[src/rtl/fifo_if_pkg.sv]
// Shared register-map constants and status layout for the uC <-> USB_CDC FIFO bridge.
package fifo_if_pkg;

  localparam logic [1:0] ADDR_DATA = 2'b00;
  localparam logic [1:0] ADDR_IN   = 2'b01;
  localparam logic [1:0] ADDR_STAT = 2'b10;
  localparam logic [1:0] ADDR_CTRL = 2'b11;

  localparam int STAT_IN_FULL   = 0;
  localparam int STAT_IN_EMPTY  = 1;
  localparam int STAT_OUT_EMPTY = 2;
  localparam int STAT_OUT_FULL  = 3;
  localparam int STAT_IN_EN     = 4;
  localparam int STAT_OVF       = 5;
  localparam int STAT_UDF       = 6;

  localparam int CTRL_IN_IRQ_EN  = 0;
  localparam int CTRL_OUT_IRQ_EN = 1;

  // Field order mirrors the STAT_* indices, MSB first.
  typedef struct packed {
    logic udf;
    logic ovf;
    logic in_en;
    logic out_full;
    logic out_empty;
    logic in_empty;
    logic in_full;
  } stat_t;

endpackage

[src/rtl/sync_fifo.sv]
// Single-clock FIFO, registered level/pointers, head visible combinationally from storage.
// Latency 1 push->head; push refused while full (full sampled before a same-cycle pop).
module sync_fifo #(
  parameter int WIDTH = 8,
  parameter int DEPTH = 4
) (
  input  logic             i_clk,
  input  logic             i_rst,
  input  logic             i_push,
  input  logic [WIDTH-1:0] i_data,
  input  logic             i_pop,
  output logic             o_full,
  output logic             o_empty,
  output logic [$clog2(DEPTH):0] o_level,
  output logic [WIDTH-1:0] o_head
);

  localparam int AW = $clog2(DEPTH);
  localparam int LW = AW + 1;

  logic [WIDTH-1:0] r_mem [DEPTH];
  logic [AW-1:0]    r_wr_ptr;
  logic [AW-1:0]    r_rd_ptr;
  logic [LW-1:0]    r_level;
  logic             w_push;
  logic             w_pop;

  assign o_full  = (r_level == LW'(DEPTH));
  assign o_empty = (r_level == '0);
  assign o_level = r_level;
  assign w_push  = i_push & ~o_full;
  assign w_pop   = i_pop & ~o_empty;
  assign o_head  = o_empty ? '0 : r_mem[r_rd_ptr];

  always_ff @(posedge i_clk or posedge i_rst) begin
    if (i_rst) begin
      r_wr_ptr <= '0;
      r_rd_ptr <= '0;
      r_level  <= '0;
    end else begin
      if (w_push) r_wr_ptr <= r_wr_ptr + AW'(1);
      if (w_pop)  r_rd_ptr <= r_rd_ptr + AW'(1);
      case ({w_push, w_pop})
        2'b10:   r_level <= r_level + LW'(1);
        2'b01:   r_level <= r_level - LW'(1);
        default: r_level <= r_level;
      endcase
    end
  end

  always_ff @(posedge i_clk) begin
    if (w_push) r_mem[r_wr_ptr] <= i_data;
  end

endmodule

[src/rtl/fifo_if_buf.sv]
// uC 16-bit register bus <-> USB_CDC byte-stream bridge with IN/OUT FIFOs, sticky flags and IRQs.
// Read data latency 1; out_ready_o low while OUT full, IN writes dropped while full or gated.
module fifo_if_buf
  import fifo_if_pkg::*;
#(
  parameter int IN_DEPTH  = 4,
  parameter int OUT_DEPTH = 4,
  parameter bit IN_GATE   = 1'b1
) (
  input  logic        clk_i,
  input  logic        rst_i,
  input  logic        sel_i,
  input  logic        read_i,
  input  logic        write_i,
  input  logic [1:0]  addr_i,
  input  logic [15:0] data_i,
  output logic [15:0] data_o,
  output logic        in_irq_o,
  output logic        out_irq_o,
  output logic [7:0]  in_data_o,
  output logic        in_valid_o,
  input  logic        in_ready_i,
  input  logic [7:0]  out_data_i,
  input  logic        out_valid_i,
  output logic        out_ready_o
);

  localparam int IN_LW  = $clog2(IN_DEPTH) + 1;
  localparam int OUT_LW = $clog2(OUT_DEPTH) + 1;

  logic              w_rd;
  logic              w_wr;
  logic              w_in_wr;
  logic              w_in_push;
  logic              w_in_drop;
  logic              w_in_pop;
  logic              w_out_push;
  logic              w_out_rd;
  logic              w_out_pop;
  logic              w_out_udf;
  logic              w_clr_ovf;
  logic              w_clr_udf;
  logic              w_in_full;
  logic              w_in_empty;
  logic              w_out_full;
  logic              w_out_empty;
  logic [IN_LW-1:0]  w_in_level;
  logic [OUT_LW-1:0] w_out_level;
  logic [7:0]        w_out_head;
  stat_t             w_stat;
  logic [15:0]       w_rd_dat;
  logic              w_unused;

  logic              r_started;
  logic              r_in_en;
  logic              r_ovf;
  logic              r_udf;
  logic              r_in_irq_en;
  logic              r_out_irq_en;
  logic              r_in_irq;
  logic              r_out_irq;
  logic [15:0]       r_data;

  assign w_rd       = sel_i & read_i;
  assign w_wr       = sel_i & write_i;
  assign w_in_wr    = w_wr & (addr_i == ADDR_IN);
  assign w_in_push  = w_in_wr & r_in_en & ~w_in_full;
  assign w_in_drop  = w_in_wr & ~(r_in_en & ~w_in_full);
  assign w_in_pop   = ~w_in_empty & in_ready_i;
  assign w_out_push = out_valid_i & out_ready_o;
  assign w_out_rd   = w_rd & (addr_i == ADDR_DATA);
  assign w_out_pop  = w_out_rd & ~w_out_empty;
  assign w_out_udf  = w_out_rd & w_out_empty;
  assign w_clr_ovf  = w_wr & (addr_i == ADDR_STAT) & data_i[STAT_OVF];
  assign w_clr_udf  = w_wr & (addr_i == ADDR_STAT) & data_i[STAT_UDF];
  assign w_unused   = ^data_i[15:8];

  sync_fifo #(.WIDTH(8), .DEPTH(IN_DEPTH)) u_in_fifo (
    .i_clk   (clk_i),
    .i_rst   (rst_i),
    .i_push  (w_in_push),
    .i_data  (data_i[7:0]),
    .i_pop   (w_in_pop),
    .o_full  (w_in_full),
    .o_empty (w_in_empty),
    .o_level (w_in_level),
    .o_head  (in_data_o)
  );

  sync_fifo #(.WIDTH(8), .DEPTH(OUT_DEPTH)) u_out_fifo (
    .i_clk   (clk_i),
    .i_rst   (rst_i),
    .i_push  (w_out_push),
    .i_data  (out_data_i),
    .i_pop   (w_out_pop),
    .o_full  (w_out_full),
    .o_empty (w_out_empty),
    .o_level (w_out_level),
    .o_head  (w_out_head)
  );

  assign in_valid_o  = ~w_in_empty;
  assign out_ready_o = r_started & ~w_out_full;
  assign in_irq_o    = r_in_irq;
  assign out_irq_o   = r_out_irq;
  assign data_o      = r_data;

  always_comb begin
    w_stat           = '0;
    w_stat.udf       = r_udf;
    w_stat.ovf       = r_ovf;
    w_stat.in_en     = r_in_en;
    w_stat.out_full  = w_out_full;
    w_stat.out_empty = w_out_empty;
    w_stat.in_empty  = w_in_empty;
    w_stat.in_full   = w_in_full;
  end

  always_comb begin
    w_rd_dat = '0;
    case (addr_i)
      ADDR_DATA: w_rd_dat = {8'h00, w_out_head};
      ADDR_STAT: w_rd_dat = {9'b0, w_stat};
      ADDR_CTRL: w_rd_dat = {8'(w_out_level), 8'(w_in_level)};
      default:   w_rd_dat = '0;
    endcase
  end

  always_ff @(posedge clk_i or posedge rst_i) begin
    if (rst_i) begin
      r_started    <= 1'b0;
      r_in_en      <= ~IN_GATE;
      r_ovf        <= 1'b0;
      r_udf        <= 1'b0;
      r_in_irq_en  <= 1'b1;
      r_out_irq_en <= 1'b1;
      r_in_irq     <= 1'b0;
      r_out_irq    <= 1'b0;
      r_data       <= '0;
    end else begin
      r_started <= 1'b1;
      r_in_en   <= r_in_en | w_out_push;
      // Setting a sticky flag takes priority over a same-cycle clear.
      r_ovf     <= w_in_drop | (r_ovf & ~w_clr_ovf);
      r_udf     <= w_out_udf | (r_udf & ~w_clr_udf);
      if (w_wr && addr_i == ADDR_CTRL) begin
        r_in_irq_en  <= data_i[CTRL_IN_IRQ_EN];
        r_out_irq_en <= data_i[CTRL_OUT_IRQ_EN];
      end
      r_in_irq  <= w_in_pop & r_in_irq_en;
      r_out_irq <= w_out_push & r_out_irq_en;
      if (w_rd) r_data <= w_rd_dat;
    end
  end

endmodule

[config.mk]
export PLATFORM = ihp-sg13g2
export DESIGN_NAME = fifo_if_buf
export DESIGN_NICKNAME = d
export VERILOG_FILES = /design/src/rtl/fifo_if_pkg.sv /design/src/rtl/sync_fifo.sv /design/src/rtl/fifo_if_buf.sv
export SDC_FILE = /design/constraint.sdc
export NUM_CORES = 1
export LEC_CHECK = 0
export BUFFER_PORTS_ARGS = -buffer_cell sg13g2_buf_4
export CAP_MARGIN = 25
export CORE_ASPECT_RATIO = 1.5
export CORE_MARGIN = 24
export CORE_UTILIZATION = 47
export DETAILED_ROUTE_END_ITERATION = 8
export PLACE_DENSITY_LB_ADDON = 0.3
export SYNTH_ARGS = -nofsm -noshare
export SYNTH_HDL_FRONTEND = slang
export SYNTH_SLANG_ARGS = --single-unit
export TNS_END_PERCENT = 20
[constraint.sdc]
create_clock -name clk_i -period 1.73 [get_ports clk_i]
set_clock_uncertainty 0.05 [all_clocks]
set_input_delay 0.346 -clock clk_i [delete_from_list [all_inputs] [get_ports clk_i]]
set_output_delay 0.346 -clock clk_i [all_outputs]
set_load 0.01 [all_outputs]
==> results.json, run 1 <==
{
  "worstSetupStartpointType": "flop",
  "end_kind": "primary output",
  "crit_fanout": 8,
  "std_cell_rows": 42,
  "cts_setup_buffers": 0,
  "setup_tns_ps": 0,
  "htree_levels": 4,
  "power.density_nw_per_um2": 830.5,
  "cts_root_buf": "buf_8",
  "clock_latency_ps": 300,
  "grt_overflow": 0,
  "dr.pass1.iters": 4,
  "relSlewSlack_pct": 84.49,
  "drt-metal2-wl_um": 8324,
  "period_needed_ps": 1562,
  "critical_path_class": "flop to primary output",
  "fmax_ghz": 0.6404,
  "grt_max_degree": 17,
  "fanout_violations": 1,
  "dp_slack_ps": 264.0,
  "cts_resized": 0,
  "cts_buffers": 17,
  "min_period_over_period_pct": 90.27,
  "hold_ws_ps": 172.8,
  "status": "finished, violations left",
  "antenna_cells": 0,
  "drc_errors": 0,
  "rsz0062_at_grt": "no",
  "setup_ws_ps": 168.4,
  "grt_pass1_wl_um": 22640,
  "n_tap_cell": 0,
  "ys_seq_area_share_pct": 58.02,
  "max_cap_violations": 0,
  "core_area_um2": 17070,
  "cp.arrival_ps": 1170,
  "grt_use_total_pct": 6.314,
  "cp_data_required_time_ps": 1330,
  "vias": 2959,
  "wl_um": 14350,
  "io_buffer_count": 47,
  "multi_input_area_um2": 3126,
  "setup_violations": 0,
  "ir_drop_mv": 9.889,
  "drive_gt1_share_pct": 14.86,
  "dr_wl_metal3_um": 5645,
  "hold_violations": 0,
  "syn-instance-count": 350,
  "path_clk_slew_ps": 30,
  "worstMarginPinSlew_ps": 388.9,
  "highest_layer": "Metal5",
  "pin_count": 61,
  "syn_area_per_cell_um2": 23.40,
  "fin_cells": 498,
  "grt_pass1_vias": 3174,
  "cts_tree": "built",
  "fp.dieH_um": 209.7,
  "ys_warn_count": 1,
  "clockBufferDepth": 2,
  "drtAntennaViolNets": 0,
  "post-place-cells": 466,
  "dp_hpwl_um": 11050,
  "initial_core_util_pct": 47.98,
  "post_drt_via_cell_ratio": 5.942,
  "p_leak_nw": 506.5,
  "ys_ff_latch": 97,
  "nNetsFinal": 518,
  "layout.area.seq_um2": 4752,
  "synth_cell_type_count": 39,
  "antenna_found_initial": 0,
  "syn_area_um2": 8190,
  "clock_sinks": 97,
  "wl_per_cell_um": 28.81,
  "drv_slew": 0,
  "syn2layout_area_growth_pct": 24.32,
  "die-area_um2": 32660,
  "drt_iter0_drc": 117,
  "nFillCells": 850,
  "holdBufCountCts": 0,
  "hp-class": "primary input to flop",
  "wl_metal4_um": 372,
  "dieWidth_um": 155.8,
  "gp_congestion": 0.5215,
  "violations": "fanout limit",
  "finish.utilization_pct": 59.65
}
## state kept, by name (all words and copies together), names as in the netlist
signal,flops
r_in_en,1
out_irq_o,1
r_started,1
data_o,11
u_in_fifo.o_level,3
u_out_fifo.r_wr_ptr,2
u_in_fifo.r_wr_ptr,2
u_in_fifo.r_rd_ptr,2
u_out_fifo.o_level,3
r_ovf,1
r_in_irq_en,1
u_out_fifo.r_rd_ptr,2
r_udf,1
in_irq_o,1
u_out_fifo.r_mem,32
r_out_irq_en,1
u_in_fifo.r_mem,32
## per-stage QoR
| stage | power, mW | area, um^2 |
|---|---|---|
| 6_report | 8.457 | 10180 |
| 5_1_grt | 8.802 | 10180 |
| 4_1_cts | 8.529 | 10180 |
| 3_5_place_dp | 6.400 | 9351 |
| 3_3_place_gp | 6.323 | 9351 |
| 2_1_floorplan | 5.867 | 8684 |
## power breakdown
group	total [mW]	switching [mW]	internal [mW]
registers	4.70	0.444	4.26
logic	1.66	0.537	1.12
clock network	2.10	0.688	1.41
## logic make-up after synthesis
kind of cell | after synthesis | synth area share, %
compound gates | 37 | 4.647
xor+xnor | 11 | 1.950
buf+inv | 39 | 3.633
flops | 97 | 58.02
mux | 81 | 21.84
other cells | 2 | 0.1772
simple gates | 83 | 9.726
## layout make-up
| cell class | instances | area share [%] |
|---|---|---|
| clock buffers | 17 | 7.359 |
| multi-input cells | 212 | 30.70 |
| flip-flops and latches | 97 | 46.67 |
| inverters | 13 | 0.7484 |
| repair buffers | 74 | 8.731 |
| clock inverters | 15 | 0.8019 |
| tie cells | 70 | 4.989 |
## worst paths after layout
path,from,endpoint,cells after the start,slack [ps]
setup / recovery,u_in_fifo.r_rd_ptr[0],in_data_o[7],4,170
hold / removal,data_i[1],r_out_irq_en,2,170
setup reg to reg,u_out_fifo.o_level[1],u_out_fifo.r_mem[3][3],4,460
hold reg to reg,r_in_irq_en,in_irq_o,1,200
max in group asynchronous,rst_i,u_out_fifo.r_rd_ptr[1],4,900
min in group asynchronous,rst_i,u_in_fifo.r_wr_ptr[0],2,360
## metal layers
metal   up-vias  GRT usage [%]
Metal5        -              0
Metal4        4         0.2051
Metal3       57          8.845
Metal2     1328          17.06
Metal1     1570              -
## synthesized netlist by cell type
cell type / number / share of area, %
a21o_1: 1 / 0.16
a21oi_1: 14 / 1.6
a21oi_2: 1 / 0.18
a221oi_1: 3 / 0.53
a22oi_1: 11 / 1.5
and2_1: 4 / 0.44
and2_2: 1 / 0.13
and3_1: 4 / 0.62
and4_1: 2 / 0.35
and4_2: 1 / 0.20
buf_1: 19 / 1.7
buf_2: 5 / 0.55
buf_4: 1 / 0.18
buf_8: 1 / 0.29
dfrbpq_1: 97 / 58
inv_1: 12 / 0.80
inv_4: 1 / 0.13
mux2_1: 65 / 14
mux4_1: 16 / 7.4
nand2_1: 15 / 1.3
nand2_2: 1 / 0.13
nand2b_1: 1 / 0.11
nand3_1: 5 / 0.55
nand3b_1: 3 / 0.47
nand4_1: 6 / 0.80
nor2_1: 14 / 1.2
nor2b_1: 14 / 1.6
nor3_1: 4 / 0.44
nor3_2: 1 / 0.20
nor4_1: 2 / 0.27
nor4_2: 1 / 0.27
o21ai_1: 7 / 0.78
or2_1: 1 / 0.11
or3_1: 1 / 0.16
or4_1: 2 / 0.35
tiehi: 1 / 0.089
tielo: 1 / 0.089
xnor2_1: 9 / 1.6
xor2_1: 2 / 0.35
## placed cells by master, fill, tap and decap left out, drive strengths merged, types with 4 or more instances in the layout
master / instances
a21oi: 15
nor3: 5
tielo: 5
nor2: 14
o21ai: 7
nand2: 16
and3: 4
mux2: 65
inv: 28
nand3: 5
tiehi: 65
buf: 91
nand4: 6
mux4: 16
xnor2: 9
and2: 5
a22oi: 11
nor2b: 14
dfrbpq: 97
## worst max-delay path, stage by stage (launching register included)
cell	delay, ps
dfrbpq_1	250
buf_4	200
mux4_1	250
nor2b_1	80
buf_4	90
Note: power is estimated with default switching activity, not from simulation.
==> inputs of run 2 (changes only) <==
--- a/config.mk
+++ b/config.mk
@@ -14,5 +14,6 @@
 export PLACE_DENSITY_LB_ADDON = 0.3
 export SYNTH_ARGS = -nofsm -noshare
 export SYNTH_HDL_FRONTEND = slang
+export SYNTH_HIERARCHICAL = 1
 export SYNTH_SLANG_ARGS = --single-unit
 export TNS_END_PERCENT = 20
==> run 2 against run 1 <==
The flow still finishes with violations (fanout limit). First-iteration DRC count is 4.3% higher. Setup slack worse by 27 ps. Register-to-register slack worse by 320 ps. Critical path depth stayed put. Die area is 2.7% higher. Wire length is 1.1% lower. Fmax is 1.7% lower. Power is 4.4% higher. Area after synthesis is 3.7% higher. Critical endpoint is now in_data_o[1]. Largest cell class unchanged. Largest power group unchanged.
==> results.json, run 2 <==
{
  "gp_congestion": 0.5065,
  "synth_simple_gate_area_share_pct": 10.13,
  "p_sw_share_pct": 20.16,
  "drc_errors": 0,
  "period_needed_ps": 1589,
  "syn_area_per_cell_um2": 23.01,
  "p_leak_nw": 509.6,
  "intPower_mw": 7.049,
  "cp_data_required_time_ps": 1330,
  "cts_setup_buffers": 0,
  "syn2layout_area_growth_pct": 23.06,
  "critical_path_class": "flop to primary output",
  "path_cells": "buf_2, mux4_1, nor2b_1, buf_4",
  "synth_xor_area_share_pct": 1.368,
  "dr.pass1.iters": 4,
  "p_total_mw": 8.829,
  "pin_count": 61,
  "p_comb_share_pct": 23.2,
  "holdBufCountCts": 0,
  "post_drt_via_cell_ratio": 5.742,
  "synth_common_cells": "dfrbpq_1, mux2_1, nor2b_1",
  "crit_path_top_delay_cell": "mux4_1",
  "power.density_nw_per_um2": 845.1,
  "ys_seq_area_share_pct": 55.97,
  "cts_buffers": 17,
  "muxShareOfSynthArea_pct": 21.93,
  "nFillCells": 864,
  "n_tap_cell": 0,
  "drv_slew": 0,
  "grt_overflow": 0,
  "reg2reg_slack_ps": 140,
  "drt_iter0_drc": 122,
  "grt_max_degree": 17,
  "syn-instance-count": 369,
  "htree_levels": 4,
  "clock_sinks": 97,
  "io_buffer_count": 47,
  "drive_gt1_share_pct": 16.35,
  "multi_input_area_um2": 3264,
  "grt_pass1_wl_um": 22340,
  "grt_use_total_pct": 6.067,
  "placed_cell_area_um2": 9604,
  "synth_area_leaders": "dfrbpq_1, mux2_1, mux4_1, nor2b_1, a21oi_1",
  "path_clk_slew_ps": 30,
  "dp_slack_ps": 61.06,
  "setup_ws_ps": 141.4,
  "yosys.area.top_type": "dfrbpq_1",
  "nNetsFinal": 540,
  "worstMarginPinSlew_ps": 322.4,
  "syn_area_um2": 8490,
  "crit_fanout": 8,
  "fp.dieH_um": 212.6,
  "antenna_found_initial": 0,
  "layout.area.seq_um2": 4752,
  "synth_comb_area_leader": "multiplexers",
  "worst-path-buf-inv": 2,
  "finish.utilization_pct": 60.13,
  "relSlewSlack_pct": 87.14,
  "postLayoutCellArea_um2": 10450,
  "wl_per_cell_um": 27.29,
  "max_cap_violations": 0,
  "clock_latency_ps": 300,
  "synth-compound-area-share_pct": 4.764,
  "cp.arrival_ps": 1190,
  "fmax_ghz": 0.6295,
  "clockBufferDepth": 2,
  "layout_common_cells": "dfrbpq_1, mux2_1, tiehi",
  "yosysMostFrequentCell": "dfrbpq_1",
  "ys_warn_count": 5,
  "setup_violations": 0,
  "end_kind": "primary output",
  "status": "finished, violations left",
  "final_common_cell": "dfrbpq_1",
  "crit_path_max_incr_delay_ps": 280,
  "setup_tns_ps": 0,
  "violations": "fanout limit",
  "dieWidth_um": 157.7,
  "cpLargestDelayFamily": "buffers and inverters",
  "min_period_over_period_pct": 91.83,
  "core_area_um2": 17370,
  "wl_um": 14190,
  "p_clk_share_pct": 23.6,
  "vias": 2986,
  "rsz0062_at_grt": "no",
  "drtAntennaViolNets": 0,
  "initial_core_util_pct": 48.86,
  "grt_pass1_vias": 3225,
  "antenna_cells": 0,
  "ir_drop_mv": 8.569,
  "seqPwrFrac_pct": 53.2,
  "synth_top_cell_area_share_pct": 55.97,
  "worstSetupStartpointType": "flop",
  "synth_ff_type": "dfrbpq_1",
  "ys_ff_latch": 97,
  "die-area_um2": 33540,
  "hp-class": "primary input to flop",
  "cts_tree": "built",
  "fanout_violations": 1,
  "hold_violations": 0,
  "cts_root_buf": "buf_8",
  "dp_hpwl_um": 11110,
  "power_switching_mw": 1.780,
  "std_cell_rows": 42,
  "synth_cell_type_count": 36
}
## run 2: cell count changes after synthesis, moves of 4 or more
cell / delta
and3_1: -4
a22oi_1: -7
nor2_1: -8
buf_1: -8
mux2_1: +4
nand2b_1: +7
o21ai_1: +7
inv_1: +5
nor2b_1: +15
nand4_1: -4
buf_2: +4
## run 2: layer usage
metal | routed length, um | vias to the layer above | part of all wire, % | global-route usage, %
Metal1 | - | 1616 | - | -
Metal2 | 8195 | 1329 | 58 | 15.84
Metal3 | 5817 | 41 | 41 | 9.084
Metal4 | 176 | 0 | 1.2 | 0.01339
Metal5 | 0 | - | 0 | 0
## run 2: kinds of logic (layout without fill, tap and decap cells)
logic type / after synthesis / count (layout)
AND/OR/NAND/NOR: 90 / 90
other: 4 / 70
buffers and inverters: 45 / 130
flip-flops: 97 / 97
multiplexers: 85 / 85
XOR/XNOR: 8 / 8
AO/OA/AOI/OAI: 40 / 40
## run 2: power by group through the flow
stage          combinational [mW]  clock, mW  sequential, mW
2_1_floorplan                1.72          0            4.56
3_3_place_gp                 2.01          0            4.70
3_5_place_dp                 2.05          0            4.74
4_1_cts                      2.07       2.11            4.71
5_1_grt                      2.25       2.19            4.79
6_report                     2.05       2.08            4.70
## run 2: worst paths after layout
check / from / endpoint / cells after the start
hold reg to reg: r_in_irq_en / in_irq_o / 1
setup / recovery: u_in_fifo/r_rd_ptr[0] / in_data_o[1] / 4
max in group asynchronous: rst_i / data_o[2] / 3
hold / removal: data_i[1] / r_out_irq_en / 2
setup reg to reg: u_out_fifo/o_level[0] / u_out_fifo/r_mem[3][3] / 9
min in group asynchronous: rst_i / data_o[6] / 2
## run 2: area by class of cell
type / count / area share (%)
clock buffer: 17 / 7.173
clock inverter: 15 / 0.7815
inverter: 19 / 1.250
multi-input combinational: 223 / 31.24
sequential: 97 / 45.48
tie: 70 / 4.863
timing repair buffer: 79 / 9.205
## run 2: repair_timing
action / in CTS / in global routing
setup endpoints to repair: 1 / 21
hold endpoints to repair: 0 / 0
resized for setup: 1 / 3
pin swaps: 0 / 1
## run 2: through the flow
step                hold WS [ps]  instances
finish                     176.6        520
global route               162.7        520
CTS                        165.8        520
detailed placement         206.0        488
global placement           203.7        488
floorplan                  176.7        435
==> inputs of run 3 (changes only) <==
==> constraint.sdc (replaced) <==
create_clock -name clk_i -period 1.7 [get_ports clk_i]
set_clock_uncertainty 0.05 [all_clocks]
set_input_delay 0.34 -clock clk_i [delete_from_list [all_inputs] [get_ports clk_i]]
set_output_delay 0.34 -clock clk_i [all_outputs]
set_load 0.01 [all_outputs]
==> run 3 against run 2 <==
Power grew 2.0%. Critical endpoint is now in_data_o[0]. Core utilization grew 0.052 points. Design area is essentially flat. Combinational power grew 3%. Die area is the same. Clock power grew 2%. Critical path depth is the same. Setup slack lost 29 ps. Register-to-register slack is essentially flat. Sequential cell count is the same. Sequential share of layout area is essentially flat. The flow still finishes with violations (fanout limit). Sequential power grew 1%.
==> results.json, run 3 (synthesis gave the netlist of run 2 again) <==
{
  "status": "finished, violations left",
  "violations": "fanout limit",
  "path_clk_slew_ps": 30,
  "htree_levels": 4,
  "syn2layout_area_growth_pct": 23.17,
  "n_tap_cell": 0,
  "initial_core_util_pct": 48.86,
  "crit_path_top_delay_cell": "mux4_1",
  "std_cell_rows": 42,
  "clockBufferDepth": 2,
  "path_cells": "buf_2, mux4_1, nor2b_1, buf_4",
  "setup_tns_ps": 0,
  "fp.dieH_um": 212.6,
  "post_drt_via_cell_ratio": 5.709,
  "antenna_cells": 0,
  "grt_pass1_vias": 3286,
  "wl_um": 14280,
  "clock_latency_ps": 300,
  "cp.arrival_ps": 1200,
  "fmax_ghz": 0.6301,
  "clock_sinks": 97,
  "grt_overflow": 0,
  "wl_metal4_um": 225,
  "drtAntennaViolNets": 0,
  "relSlewSlack_pct": 86.90,
  "reg2reg_slack_ps": 150,
  "grt_pass1_wl_um": 22470,
  "dp_hpwl_um": 11160,
  "nNetsFinal": 542,
  "worstMarginPinSlew_ps": 328.4,
  "grt_use_total_pct": 6.133,
  "cts_root_buf": "buf_8",
  "min_period_over_period_pct": 93.36,
  "cp_num_cells": 4,
  "postLayoutCellArea_um2": 10460,
  "period_needed_ps": 1587,
  "gp_congestion": 0.5063,
  "ir_drop_mv": 8.792,
  "final_common_cell": "dfrbpq_1",
  "cp_data_required_time_ps": 1310,
  "critPathCapture": "in_data_o[0]",
  "layout_common_cells": "dfrbpq_1, mux2_1, tiehi",
  "critical_path_class": "flop to primary output",
  "cpLargestDelayFamily": "buffers and inverters",
  "dr_wl_metal3_um": 6015,
  "drv_slew": 0,
  "fanout_violations": 1,
  "cts_setup_buffers": 0,
  "rsz0062_at_grt": "no",
  "r2r-start": "u_in_fifo/o_level[1]",
  "critPathLaunch": "u_in_fifo/r_rd_ptr[0]",
  "setup_violations": 0,
  "cts_tree": "built",
  "cts_buffers": 17,
  "antenna_found_initial": 0,
  "dieWidth_um": 157.7,
  "io_buffer_count": 47,
  "hp-class": "primary input to flop",
  "placed_cell_area_um2": 9596,
  "max_cap_violations": 0,
  "drc_errors": 0,
  "die-area_um2": 33540,
  "r2r_end": "u_in_fifo/r_mem[0][4]",
  "drt-metal2-wl_um": 8040,
  "power.density_nw_per_um2": 861.2,
  "worstSetupStartpointType": "flop",
  "vias": 2980,
  "p_leak_nw": 514.9,
  "crit_fanout": 8,
  "drt_iter0_drc": 136,
  "end_kind": "primary output",
  "dr.pass1.iters": 4,
  "reg2regPathDepth": 8,
  "grt_max_degree": 17,
  "drive_gt1_share_pct": 16.48,
  "crit_path_max_incr_delay_ps": 290,
  "worst-path-buf-inv": 2,
  "hold_ws_ps": 155.8,
  "wl_per_cell_um": 27.36,
  "hold_violations": 0,
  "core_area_um2": 17370,
  "pin_count": 61
}
==> run 3: repair_timing <==
action                     in CTS  in global routing
resized for setup               1                  5
hold buffers                    0                  0
setup endpoints to repair       8                 22
==> run 3: cell type report <==
| cell class | instances | area [um^2] |
|---|---|---|
| Inverter | 19 | 130.6 |
| Timing Repair Buffer | 81 | 965.3 |
| Fill cell | 824 | 6918 |
| Tie cell | 70 | 508.0 |
| Multi-Input combinational cell | 223 | 3270 |
| Clock inverter | 15 | 81.65 |
| Clock buffer | 17 | 749.3 |
| Sequential cell | 97 | 4752 |
==> run 3: worst min path at each step <==
stage	slack, ps	startpoint	endpoint	depth (start not counted)
floorplan	180	r_in_irq_en	in_irq_o	1
global placement	200	r_out_irq_en	out_irq_o	1
detailed placement	200	r_out_irq_en	out_irq_o	1
CTS	150	data_i[0]	r_in_irq_en	2
global route	120	out_valid_i	out_irq_o	3
finish	160	data_i[0]	r_in_irq_en	2
==> run 3: worst register-to-register path: stages (launching register included) <==
cell and delay, ps:
dfrbpq_1 210, nor2_2 60, and2_2 120, nand2b_1 120, nor4_2 120, buf_2 170, inv_8 40, or4_1 360
mux2_1 190
==> run 3: stage by stage <==
stage | total power [mW] | utilization [%] | setup WS (ps) | instances
after floorplan | 6.387 | - | 58.77 | 435
after global placement | 6.819 | 55.23 | 56.55 | 490
after detailed placement | 6.911 | 55.23 | 32.26 | 490
after CTS | 9.064 | 60.06 | 10.06 | 522
after global routing | 9.403 | 60.18 | 0.4974 | 522
final | 9.005 | 60.18 | 112.8 | 522
==> run 3: power by group <==
group | total (mW) | switching (mW) | internal (mW)
combinational | 2.11 | 0.753 | 1.36
clock | 2.13 | 0.691 | 1.44
sequential | 4.76 | 0.387 | 4.38
==> run 3: layer usage <==
metal / up-vias / share of wire [%] / GRT usage [%]
Metal5: - / 0 / 0
Metal4: 0 / 1.6 / 0
Metal3: 31 / 42 / 9.308
Metal2: 1335 / 56 / 15.87
Metal1: 1614 / - / -
